--- config.mk ---
export PLATFORM = ihp-sg13g2
export DESIGN_NAME = sar_search
export DESIGN_NICKNAME = d
export VERILOG_FILES = /design/src/rtl/sar_search.sv
export SDC_FILE = /design/constraint.sdc
export NUM_CORES = 1
export LEC_CHECK = 0
export BUFFER_PORTS_ARGS = -buffer_cell sg13g2_buf_2
export CELL_PAD_IN_SITES_DETAIL_PLACEMENT = 0
export CELL_PAD_IN_SITES_GLOBAL_PLACEMENT = 1
export CORE_AREA = 20 20 108 89
export CTS_BUF_LIST = sg13g2_buf_8
export DETAILED_ROUTE_END_ITERATION = 10
export DIE_AREA = 0 0 128 109
export GPL_TIMING_DRIVEN = 1
export PLACE_DENSITY_LB_ADDON = 0.25
export SLEW_MARGIN = 20
export SYNTH_ARGS = -nofsm -noshare
export SYNTH_HDL_FRONTEND = slang
export SYNTH_SLANG_ARGS = --single-unit
--- constraint.sdc ---
create_clock -name clk -period 1.4 [get_ports clk]
set_clock_uncertainty 0.2 [all_clocks]
set_input_delay 0.14 -clock clk [delete_from_list [all_inputs] [get_ports clk]]
set_output_delay 0.14 -clock clk [all_outputs]
set_load 0.02 [all_outputs]
--- src/rtl/sar_search.sv ---
// -----------------------------------------------------------------------------
// sar_search
//   Successive-approximation controller built around one external magnitude
//   comparator. The trial value drives the comparator's B operand. The unknown
//   byte on the A operand is recovered by an MSB-first binary search, which
//   sets and clears trial bits directly.
//
// Ports
//   clk     in   rising-edge clock
//   rst_n   in   asynchronous active-low reset
//   start   in   search request, sampled only while idle
//   cmp_eq  in   comparator A == trial
//   cmp_lt  in   comparator A <  trial
//   cmp_gt  in   comparator A >  trial
//   trial   out  registered trial value driven to comparator B
//   busy    out  high while searching or verifying
//   done    out  one-cycle completion pulse
//   found   out  result confirmed equal to A (held until next start)
//   err     out  comparator flags were not one-hot (held until next start)
//   result  out  recovered value (held until next start)
// -----------------------------------------------------------------------------
module sar_search #(
    parameter int WIDTH      = 8,
    parameter bit EARLY_EXIT = 1'b1
) (
    input  logic             clk,
    input  logic             rst_n,
    input  logic             start,
    input  logic             cmp_eq,
    input  logic             cmp_lt,
    input  logic             cmp_gt,
    output logic [WIDTH-1:0] trial,
    output logic             busy,
    output logic             done,
    output logic             found,
    output logic             err,
    output logic [WIDTH-1:0] result
);

    localparam int IW = (WIDTH > 1) ? $clog2(WIDTH) : 1;

    localparam logic [1:0] S_IDLE   = 2'd0;
    localparam logic [1:0] S_SEARCH = 2'd1;
    localparam logic [1:0] S_VERIFY = 2'd2;
    localparam logic [1:0] S_DONE   = 2'd3;

    logic [1:0]       state_q,  state_d;
    logic [WIDTH-1:0] trial_q,  trial_d;
    logic [WIDTH-1:0] result_q, result_d;
    logic [IW-1:0]    idx_q,    idx_d;
    logic             busy_q,   busy_d;
    logic             done_q,   done_d;
    logic             found_q,  found_d;
    logic             err_q,    err_d;

    logic [2:0] flags;
    logic       flags_ok;

    assign flags    = {cmp_eq, cmp_lt, cmp_gt};
    assign flags_ok = (flags == 3'b100) || (flags == 3'b010) || (flags == 3'b001);

    always_comb begin
        state_d  = state_q;
        trial_d  = trial_q;
        result_d = result_q;
        idx_d    = idx_q;
        found_d  = found_q;
        err_d    = err_q;

        case (state_q)
            S_IDLE: begin
                if (start) begin
                    state_d            = S_SEARCH;
                    trial_d            = '0;
                    trial_d[WIDTH-1]   = 1'b1;
                    idx_d              = IW'(WIDTH - 1);
                    found_d            = 1'b0;
                    err_d              = 1'b0;
                    result_d           = '0;
                end
            end

            S_SEARCH: begin
                if (!flags_ok) begin
                    state_d  = S_DONE;
                    err_d    = 1'b1;
                    found_d  = 1'b0;
                    result_d = trial_q;
                end else if (cmp_eq && EARLY_EXIT) begin
                    state_d  = S_DONE;
                    found_d  = 1'b1;
                    result_d = trial_q;
                end else begin
                    // A below the trial: this bit overshoots, so drop it.
                    // gt (and eq without early exit) keep the bit.
                    if (cmp_lt) begin
                        trial_d[idx_q] = 1'b0;
                    end
                    if (idx_q != '0) begin
                        trial_d[idx_q - IW'(1)] = 1'b1;
                        idx_d                   = idx_q - IW'(1);
                    end else begin
                        state_d = S_VERIFY;
                    end
                end
            end

            S_VERIFY: begin
                state_d  = S_DONE;
                result_d = trial_q;
                found_d  = cmp_eq;
                err_d    = !flags_ok;
            end

            S_DONE: begin
                state_d = S_IDLE;
            end

            default: begin
                state_d = S_IDLE;
            end
        endcase

        // Status outputs are registered from the next state so they line up
        // with the state they describe.
        busy_d = (state_d == S_SEARCH) || (state_d == S_VERIFY);
        done_d = (state_d == S_DONE);
    end

    always_ff @(posedge clk or negedge rst_n) begin
        if (!rst_n) begin
            state_q  <= S_IDLE;
            trial_q  <= '0;
            result_q <= '0;
            idx_q    <= IW'(WIDTH - 1);
            busy_q   <= 1'b0;
            done_q   <= 1'b0;
            found_q  <= 1'b0;
            err_q    <= 1'b0;
        end else begin
            state_q  <= state_d;
            trial_q  <= trial_d;
            result_q <= result_d;
            idx_q    <= idx_d;
            busy_q   <= busy_d;
            done_q   <= done_d;
            found_q  <= found_d;
            err_q    <= err_d;
        end
    end

    assign trial  = trial_q;
    assign result = result_q;
    assign busy   = busy_q;
    assign done   = done_q;
    assign found  = found_q;
    assign err    = err_q;

endmodule

==> metrics.md, run 1 <==
| Metric | Value |
|---|---|
| Routed Metal4 length | 89 microns |
| Vias/cell | 6.32 |
| Number of cell rows | 17 |
| Antenna cell count | 0 |
| Pre-antenna DRT Iters | 4 |
| Syn Inst Count | 157 |
| FF+latch count, synth | 25 |
| Synth warn | 1 |
| Seq/Total Area, Yosys | 47.6% |
| Clock latency on the worst-skew pair | 0.15 ns |
| GPL Wtd Cong | 0.480 |
| Avg WL per Cell | 25.7 microns |
| Distinct cells, synth | 31 |
| Routed length on Metal2 | 2.50 mm |
| R2R Setup Slk | 0.19 ns |
| CP required | 1.23 ns |
| Overflow after GRT | 0 |
| DP Wirelength | 4.01 mm |
| Period utilisation layout | 86.4% |
| Die span in y | 109 microns |
| Pin count of the biggest net entering global routing | 9 |
| Setup TNS | 0 ns |
| Pleak | 179 nW |
| Area delta synth->final | 14.5% |
| Initial antenna violation count | 0 |
| Total Routing Usage GR | 5.21% |
| Min Tclk post-route | 1.21 ns |
| Share of layout cells above drive strength 1 | 19.0% |
| Worst R2R End | trial[1] |
| Synth Area per Inst | 16.4 sq um |
| Commonest register cell after synthesis | dfrbpq_1 |
| Via Count | 1263 |
| Setup bufs post-CTS | 0 |
| RSZ-0062 raised after global routing | no |
| Vias in the first global route | 1324 |
| First-pass GRT wire length | 8.09 mm |
| Die area | 14000 sq um |
| Clock Path Buffers | 2 |
| Max-fanout violation count | 0 |
| Power Density | 1040 nW/um^2 |
| CTS root buf | buf_8 |
| Critical path class | reg -> reg |
| Worst Tran Pin Value | 0.226 ns |
| Synth top area cells | dfrbpq_1 (48%), nand3_1 (4.9%), a21oi_1 (4.2%) |
| Total Power | 3.06 mW |
| Placed cells | 192 |
| Routed Wire Length | 5.14 mm |
| # setup viols final | 0 |
| CP arrival | 1.04 ns |
| Reg2reg start | state_q[1] |
| CP startpoint | state_q[1] |
| Final ANT Viol Nets | 0 |
| Top Layer Used | Metal4 |
| Initial Util | 45.6% |
| Max Cap Viol | 0 |
| Commonest cells post-synth | dfrbpq_1 (25), nand3_1 (14), a21oi_1 (12) |
| Synth top area share | 47.6% |
| Outcome | completed |
| Post-cts sizing count | 0 |
| CTS Hold Bufs | 0 |
| Drt first-iter violations | 62 |
| Die width | 128 microns |
| Port Buffer Count | 25 |
| Clock Pin Slew Worst Setup and Hold Paths | 0.03 ns |
| Net Count, Synth | 163 |
| Tap Cells | 0 |
| Relative max-transition margin | 91.0% |
| Setup crit start kind | register |
| Max Fanout on Critical Path | 8 |
| Fin nets | 205 |
| Max Fclk | 827 MHz |
| Total CTS buffers | 5 |
| Core Region | 5640 sq um |
| Metal3 wire len | 2.55 mm |
| Worst VDD drop | 6.92 mV |
| Hold Vio Cnt, Final | 0 |
| Worst r2r path cells | 4 |
| Non-filler instance count after layout | 200 |
| Synth area leader | dfrbpq_1 |
| Htree depth | 2 |
| Netlist Area Pre-Place | 2570 sq um |
| # IOs | 26 |
| DRC errors left | 0 |
| Max Slew Vio Count | 0 |
| Min Hold Slack | 0.0357 ns |
| Setup crit end kind | register |
| Clock Sink Count | 25 |
| Top-count cell post-synth | dfrbpq_1 |
| Worst hold path type | in -> async |
| CTS tree | built |
[power breakdown]
part	switching (mW)	internal [mW]	total, mW
clock	0.180	0.270	0.451
combinational	0.634	0.452	1.09
sequential	0.156	1.36	1.52
total	0.970	2.09	3.06
[flip-flops by register name, summed over array words and instances, names as in the netlist]
signal,flops
result,8
trial,8
idx_q,3
state_q,2
busy,1
done,1
err,1
found,1
[worst max-delay path, cell delays in order (launching register included)]
cell	delay, ns
dfrbpq_1	0.23
nand2b_1	0.18
or3_2	0.24
nor3_1	0.14
a21o_1	0.10
[routing by layer]
| metal | global-route usage (%) | vias to the layer above |
|---|---|---|
| Metal4 | 0 | 0 |
| Metal1 | - | 655 |
| Metal3 | 9.43 | 13 |
| Metal5 | 0 | - |
| Metal2 | 11.6 | 595 |
[placed cells by master (no fill, tap or decap), drive strengths merged, types with 2 or more instances in the layout]
| cell type | netlist | layout |
|---|---|---|
| buf | 11 | 51 |
| dfrbpq | 25 | 25 |
| inv | 12 | 15 |
| nand3 | 14 | 14 |
| a21oi | 12 | 12 |
| o21ai | 11 | 11 |
| nand2 | 8 | 8 |
| a22oi | 7 | 7 |
| nor2 | 7 | 7 |
| nor2b | 6 | 6 |
| a21o | 6 | 6 |
| a221oi | 6 | 6 |
| or2 | 5 | 5 |
| nand2b | 5 | 5 |
| mux2 | 5 | 5 |
| nor3 | 4 | 4 |
| and2 | 3 | 3 |
| nand3b | 3 | 3 |
| xnor2 | 2 | 2 |
| or3 | 2 | 2 |
[cell families (layout without fill, tap and decap cells)]
family,count (synthesis),in the layout,share of synthesized area (%)
flops,25,25,47.6
buf+inv,23,66,8.32
simple gates,60,60,22.0
compound gates,42,42,17.4
xor+xnor,2,2,1.13
mux,5,5,3.53
[through the flow]
stage / utilization, % / setup WS, ns / area [sq um]
4_1_cts: 52.2 / 0.204 / 2950
5_1_grt: 52.2 / 0.105 / 2950
2_1_floorplan: - / 0.238 / 2570
3_3_place_gp: 49.8 / 0.205 / 2810
6_report: 52.2 / 0.191 / 2950
3_5_place_dp: 49.8 / 0.216 / 2810
[worst max-delay path by stage]
stage / depth (start not counted) / slack [ns] / end
3_5_place_dp: 6 / 0.22 / result[6]
4_1_cts: 4 / 0.20 / trial[1]
3_3_place_gp: 7 / 0.20 / idx_q[0]
2_1_floorplan: 6 / 0.24 / idx_q[0]
5_1_grt: 5 / 0.11 / result[1]
6_report: 4 / 0.19 / trial[1]
[final cells by class]
cell class,count,area (sq um)
Clock buffer,5,118
Clock inverter,3,16.3
Fill cell,344,2700
Inverter,12,70.8
Multi-Input combinational cell,109,1130
Sequential cell,25,1220
Timing Repair Buffer,46,383
No activity file was read; power rests on OpenSTA's default activity.
==> inputs of run 2 (changes only) <==
--- a/config.mk
+++ b/config.mk
@@ -9,8 +9,8 @@
 export CELL_PAD_IN_SITES_DETAIL_PLACEMENT = 0
 export CELL_PAD_IN_SITES_GLOBAL_PLACEMENT = 1
-export CORE_AREA = 20 20 108 89
+export CORE_AREA = 20 20 113 93
 export CTS_BUF_LIST = sg13g2_buf_8
 export DETAILED_ROUTE_END_ITERATION = 10
-export DIE_AREA = 0 0 128 109
+export DIE_AREA = 0 0 133 113
 export GPL_TIMING_DRIVEN = 1
 export PLACE_DENSITY_LB_ADDON = 0.25
==> constraint.sdc (replaced) <==
create_clock -name clk -period 1 [get_ports clk]
set_clock_uncertainty 0.2 [all_clocks]
set_input_delay 0 -clock clk [delete_from_list [all_inputs] [get_ports clk]]
set_output_delay 0 -clock clk [all_outputs]
set_load 0.02 [all_outputs]
==> run 2 against run 1 <==
  * The flow now finishes with violations (negative setup slack)
  * Hold slack lost 0.018 ns
  * Core utilization grew 1.5 points
  * Sequential share of layout area shrank 5.2 points
  * Final area grew 15%
  * Sequential power grew 41%
  * Maximum frequency grew 9.5%
  * Global-route usage grew 0.14 points
  * Sequential cell count is the same
  * Die area grew 7.7%
  * Clock power grew 42%
  * Largest power group unchanged
==> metrics.md, run 2 (synthesis results as in run 1) <==
| Metric | Value |
|---|---|
| R2R Setup Slk | -0.10 ns (was 0.19 ns) |
| DP Wirelength | 4.26 mm (was 4.01 mm) |
| Setup crit end kind | register (unchanged) |
| First-pass GRT wire length | 8.76 mm (was 8.09 mm) |
| Tap Cells | 0 (unchanged) |
| Routed Wire Length | 5.57 mm (was 5.14 mm) |
| Hold Vio Cnt, Final | 0 (unchanged) |
| Pleak | 204 nW (was 179 nW) |
| Max Slew Vio Count | 0 (unchanged) |
| Dpl ws | -0.130 ns (was 0.216 ns) |
| Number of cell rows | 18 (was 17) |
| Initial antenna violation count | 0 (unchanged) |
| Total CTS buffers | 5 (unchanged) |
| Avg WL per Cell | 24.6 microns (was 25.7 microns) |
| Hold Crit Depth | 4 |
| Fin util | 53.7% (was 52.2%) |
| Max-fanout violation count | 0 (unchanged) |
| Htree depth | 2 (unchanged) |
| Die area | 15000 sq um (was 14000 sq um) |
| CTS root buf | buf_8 (unchanged) |
| Placed cells | 210 (was 192) |
| Port Buffer Count | 25 (unchanged) |
| Die span in y | 113 microns (was 109 microns) |
| Vias/cell | 5.86 (was 6.32) |
| Final WS setup | -0.104 ns (was 0.191 ns) |
| Area delta synth->final | 31.6% (was 14.5%) |
| RSZ-0062 raised after global routing | yes (was no) |
| Commonest non-fill, non-tap cells in the layout | buf_2 (34), buf_1 (27), dfrbpq_1 (21) (was buf_2 (27), dfrbpq_1 (25), buf_1 (19)) |
| Setup crit start kind | register (unchanged) |
| Metal3 wire len | 2.62 mm (was 2.55 mm) |
| Overflow after GRT | 0 (unchanged) |
| DRC errors left | 0 (unchanged) |
| CP arrival | 0.92 ns (was 1.04 ns) |
| Drt first-iter violations | 76 (was 62) |
| Relative max-transition margin | 91.1% (was 91.0%) |
| Pin count of the biggest net entering global routing | 9 (unchanged) |
| Antenna cell count | 0 (unchanged) |
| Worst VDD drop | 9.91 mV (was 6.92 mV) |
| Min Tclk post-route | 1.10 ns (was 1.21 ns) |
| Commonest non-fill, non-tap cell in the layout | buf_2 (unchanged) |
| GPL Wtd Cong | 0.487 (was 0.480) |
| HP Start | cmp_eq |
| Max Fanout on Critical Path | 4 (was 8) |
| Worst hold path type | in -> reg (was in -> async) |
| Worst Tran Pin Value | 0.224 ns (was 0.226 ns) |
| Routed length on Metal2 | 2.88 mm (was 2.50 mm) |
| Final ANT Viol Nets | 0 (unchanged) |
| Failing checks | negative setup slack |
| CP required | 0.82 ns (was 1.23 ns) |
| Worst R2R End | result[2] (was trial[1]) |
| Die width | 133 microns (was 128 microns) |
| Non-filler instance count after layout | 226 (was 200) |
| Max Fclk | 906 MHz (was 827 MHz) |
| Core Region | 6300 sq um (was 5640 sq um) |
| Via Count | 1324 (was 1263) |
| Clock Path Buffers | 2 (unchanged) |
| Outcome | finished, violations left (was completed) |
| Pre-antenna DRT Iters | 4 (unchanged) |
| Total Routing Usage GR | 5.35% (was 5.21%) |
| Initial Util | 40.8% (was 45.6%) |
| # IOs | 26 (unchanged) |
| Reg2reg start | state_q[1] (unchanged) |
| Max Cap Viol | 0 (unchanged) |
| Share of layout cells above drive strength 1 | 32.3% (was 19.0%) |
| Worst r2r path cells | 6 (was 4) |
| Period utilisation layout | 110% (was 86.4%) |
| Power Density | 1440 nW/um^2 (was 1040 nW/um^2) |
| Hold endpoint | trial[7] |
| Vias in the first global route | 1388 (was 1324) |
| # setup viols final | 18 (was 0) |
| Clock Pin Slew Worst Setup and Hold Paths | 0.03 ns (about the same) |
| Fin nets | 231 (was 205) |
| CTS tree | built (unchanged) |
| Setup TNS | -1.14 ns (was 0 ns) |
| Clock latency on the worst-skew pair | 0.15 ns (about the same) |
| Routed Metal4 length | 65 microns (was 89 microns) |
| Clock Sink Count | 25 (unchanged) |
| Critical path class | reg -> reg (unchanged) |
| Total Power | 4.87 mW (was 3.06 mW) |
## run 2: cell types whose count changed in the layout (fill, tap and decap cells not counted), moves of 3 or more
cell      change
dfrbpq_1      -4
nor2b_1       -3
a21oi_1       -4
buf_8         +9
nor2b_2       +3
a21oi_2       +4
buf_2         +7
dfrbpq_2      +4
buf_1         +8
## run 2: area by class of cell
type,instances,area [sq um]
clock buffers,5,118
fillers,362,2920
clock inverters,3,16.3
repair buffers,72,748
inverters,12,78.0
multi-input cells,109,1190
flip-flops and latches,25,1230
## run 2: what timing repair did
| item | CTS | global route |
|---|---|---|
| setup buffers | 1 | 6 |
| gates resized for setup | 7 | 30 |
| setup endpoints to repair | 24 | 33 |
| endpoints found under the hold margin | 6 | 0 |
| hold buffers | 1 | 0 |
| pin swaps | 6 | 7 |
| gates cloned | 0 | 0 |
## run 2: worst max-delay path by stage
stage | from | depth (start not counted) | slack (ns) | endpoint
after floorplan | state_q[0] | 6 | -0.14 | idx_q[0]
after global placement | state_q[0] | 7 | -0.12 | trial[2]
after detailed placement | cmp_gt | 6 | -0.13 | result[3]
after CTS | state_q[1] | 6 | -0.14 | result[3]
after global routing | state_q[1] | 4 | -0.13 | trial[3]
final | state_q[1] | 6 | -0.10 | result[2]
## run 2: routing by layer
layer	GRT usage [%]	part of all wire, %	vias up
Metal1	-	-	715
Metal2	12.8	52	597
Metal3	9.09	47	12
Metal4	0	1.2	0
Metal5	0	0	-
## run 2: critical path: stages (launching register included)
cell and delay, ns:
dfrbpq_2 0.20, buf_8 0.08, inv_4 0.02, o21ai_1 0.07, buf_2 0.16, mux2_1 0.17
a21oi_1 0.08
## run 2: power breakdown
group | internal, mW | switching, mW
clock network | 0.379 | 0.263
registers | 1.92 | 0.219
logic | 1.05 | 1.03
total | 3.35 | 1.52
## run 2: metrics by stage
step	area, sq um	hold slack, ns
4_1_cts	3190	-0.00984
3_3_place_gp	2990	0.0445
5_1_grt	3390	0.0306
2_1_floorplan	2590	-0.103
3_5_place_dp	2990	0.0462
6_report	3390	0.0177
==> inputs of run 3 (changes only) <==
- PLACE_DENSITY_LB_ADDON: 0.25 -> 0.2
==> run 3 against run 2 <==
  * The run still ends with negative setup slack unresolved
  * Sequential share of layout area increased by 1.7 points
  * Wire length rose by 0.13%
  * Final area fell by 4.9%
  * Critical path depth down 1
  * Hold slack worse by 0.014 ns
  * Combinational power fell by 11%
  * Register-to-register slack hardly changed
  * Critical path type unchanged
==> metrics.md, run 3 (synthesis results as in run 1) <==
| Metric | Value |
|---|---|
| Initial Util | 40.8% (unchanged) |
| Worst Tran Pin Value | 0.229 ns (was 0.224 ns) |
| Min Tclk post-route | 1.11 ns (was 1.10 ns) |
| Max-fanout violation count | 0 (unchanged) |
| Clock Sink Count | 25 (unchanged) |
| First-pass GRT wire length | 8.87 mm (was 8.76 mm) |
| Avg WL per Cell | 25.3 microns (was 24.6 microns) |
| Tap Cells | 0 (unchanged) |
| Total Power | 4.62 mW (was 4.87 mW) |
| Worst path slowest cell | or3_2 (was dfrbpq_2) |
| Internal power | 3.15 mW (was 3.35 mW) |
| Reg power frac | 45.9% (was 44.0%) |
| Initial antenna violation count | 0 (unchanged) |
| Final instance area | 3220 sq um (was 3390 sq um) |
| P_sw | 1.48 mW (was 1.52 mW) |
| Fillers | 379 (was 362) |
| Reg2reg start | state_q[1] (unchanged) |
| Outcome | finished, violations left (unchanged) |
| Critical path class | reg -> reg (unchanged) |
| Worst path cell trace | nand2b_1, buf_2, or3_2, a221oi_1, a21o_1 (was buf_8, inv_4, o21ai_1, buf_2, mux2_1, a21oi_1) |
| Max Slew Vio Count | 0 (unchanged) |
| Die width | 133 microns (unchanged) |
| Hold Vio Cnt, Final | 0 (unchanged) |
| Commonest non-fill, non-tap cells in the layout | buf_2 (35), buf_1 (25), dfrbpq_1 (24) (was buf_2 (34), buf_1 (27), dfrbpq_1 (21)) |
| Worst r2r path cells | 5 (was 6) |
| Core Region | 6300 sq um (unchanged) |
| Total CTS buffers | 5 (unchanged) |
| Placed cells | 208 (was 210) |
| Clock Pin Slew Worst Setup and Hold Paths | 0.03 ns (about the same) |
| Clock Path Buffers | 2 (unchanged) |
| DRC errors left | 0 (unchanged) |
| RSZ-0062 raised after global routing | yes (unchanged) |
| CTS tree | built (unchanged) |
| Total Routing Usage GR | 5.39% (was 5.35%) |
| Area post-placement | 2980 sq um (was 2990 sq um) |
| Number of cell rows | 18 (unchanged) |
| Period utilisation layout | 111% (was 110%) |
| Drt first-iter violations | 79 (was 76) |
| Min Hold Slack | 0.00404 ns (was 0.0177 ns) |
| CP required | 0.83 ns (was 0.82 ns) |
| Max Cap Viol | 0 (unchanged) |
| DP Wirelength | 4.25 mm (was 4.26 mm) |
| Share of layout cells above drive strength 1 | 26.8% (was 32.3%) |
| Fin nets | 225 (was 231) |
| CP arrival | 0.94 ns (was 0.92 ns) |
| CTS root buf | buf_8 (unchanged) |
| Port Buffer Count | 25 (unchanged) |
| Final WS setup | -0.109 ns (was -0.104 ns) |
| Setup crit end kind | register (unchanged) |
| Htree depth | 2 (unchanged) |
| Vias/cell | 5.98 (was 5.86) |
| Clock latency on the worst-skew pair | 0.15 ns (about the same) |
| Vias in the first global route | 1441 (was 1388) |
| Pre-antenna DRT Iters | 4 (unchanged) |
| Pleak | 210 nW (was 204 nW) |
| Crit path largest cell delay | 0.21 ns (was 0.20 ns) |
| Non-filler instance count after layout | 220 (was 226) |
| Commonest non-fill, non-tap cell in the layout | buf_2 (unchanged) |
| HP Start | start (was cmp_eq) |
| Die span in y | 113 microns (unchanged) |
| Hold Crit Depth | 4 (unchanged) |
| Max Fanout on Critical Path | 5 (was 4) |
| Pin count of the biggest net entering global routing | 9 (unchanged) |
| # setup viols final | 20 (was 18) |
| Final ANT Viol Nets | 0 (unchanged) |
| Setup crit start kind | register (unchanged) |
| Clk pwr share | 14.0% (was 13.2%) |
| Max Fclk | 902 MHz (was 906 MHz) |
| Net Sw Frac | 31.9% (was 31.1%) |
| Power Density | 1440 nW/um^2 (about the same) |
| Antenna cell count | 0 (unchanged) |
| Register area | 1230 sq um (about the same) |
| Routed Wire Length | 5.58 mm (was 5.57 mm) |
| # IOs | 26 (unchanged) |
| Via Count | 1315 (was 1324) |
| R2R Setup Slk | -0.11 ns (was -0.10 ns) |
| GPL Wtd Cong | 0.498 (was 0.487) |
| Area delta synth->final | 25.1% (was 31.6%) |
| Relative max-transition margin | 90.8% (was 91.1%) |
| Worst VDD drop | 11.5 mV (was 9.91 mV) |
| Die area | 15000 sq um (unchanged) |
| CP startpoint | state_q[1] (unchanged) |
| Overflow after GRT | 0 (unchanged) |
| Combinational Power Share | 40.1% (was 42.8%) |
| Worst hold path type | in -> reg (unchanged) |
| Footprint of the multi-input gates | 1170 sq um (was 1190 sq um) |
| Failing checks | negative setup slack (unchanged) |
-- run 3: per-stage QoR --
| stage | utilization (%) | setup TNS [ns] | worst slack (ns) |
|---|---|---|---|
| global placement | 47.2 | -1.62 | -0.113 |
| finish | 51.1 | -1.70 | -0.109 |
| global route | 51.1 | -3.14 | -0.168 |
| detailed placement | 47.2 | -1.89 | -0.126 |
| floorplan | - | -0.989 | -0.136 |
| CTS | 50.4 | -1.39 | -0.104 |
-- run 3: routing by layer --
metal	global-route usage, %	vias up	routed length, microns
Metal4	0.129	0	92
Metal1	-	698	-
Metal2	12.5	605	2810
Metal5	0	-	0
Metal3	9.32	12	2680
-- run 3: worst paths after layout --
| check | end |
|---|---|
| min reg2reg | found |
| min in group asynchronous | trial[5] |
| max in group asynchronous | trial[6] |
| min | idx_q[2] |
| max | trial[3] |
| max reg2reg | trial[3] |
-- run 3: power groups by stage --
stage	Combinational [mW]	Sequential [mW]	Clock, mW
floorplan	0.920	2.24	0
global placement	1.67	2.11	0
detailed placement	1.70	2.12	0
CTS	1.79	2.12	0.655
global route	2.05	2.16	0.693
finish	1.86	2.12	0.647
-- run 3: final cells by class --
cell class	count	area share (%)
timing repair buffer	66	19.1
inverter	12	2.20
clock buffer	5	3.66
clock inverter	3	0.507
multi-input combinational	109	36.4
sequential	25	38.1
-- run 3: worst max-delay path, delay by kind of cell, from the launching register on --
family,cells,cell delay (ns)
buffers and inverters,1,0.09
DFF,1,0.18
and+or+nand+nor,2,0.31
AOI/OAI and AO/OA,2,0.21
-- run 3: repair_timing --
item,in CTS,in global routing
resized for setup,11,5
setup buffers,4,1
pin swaps,5,2
setup endpoints to repair,23,25
hold buffers,1,0
endpoints found under the hold margin,4,0
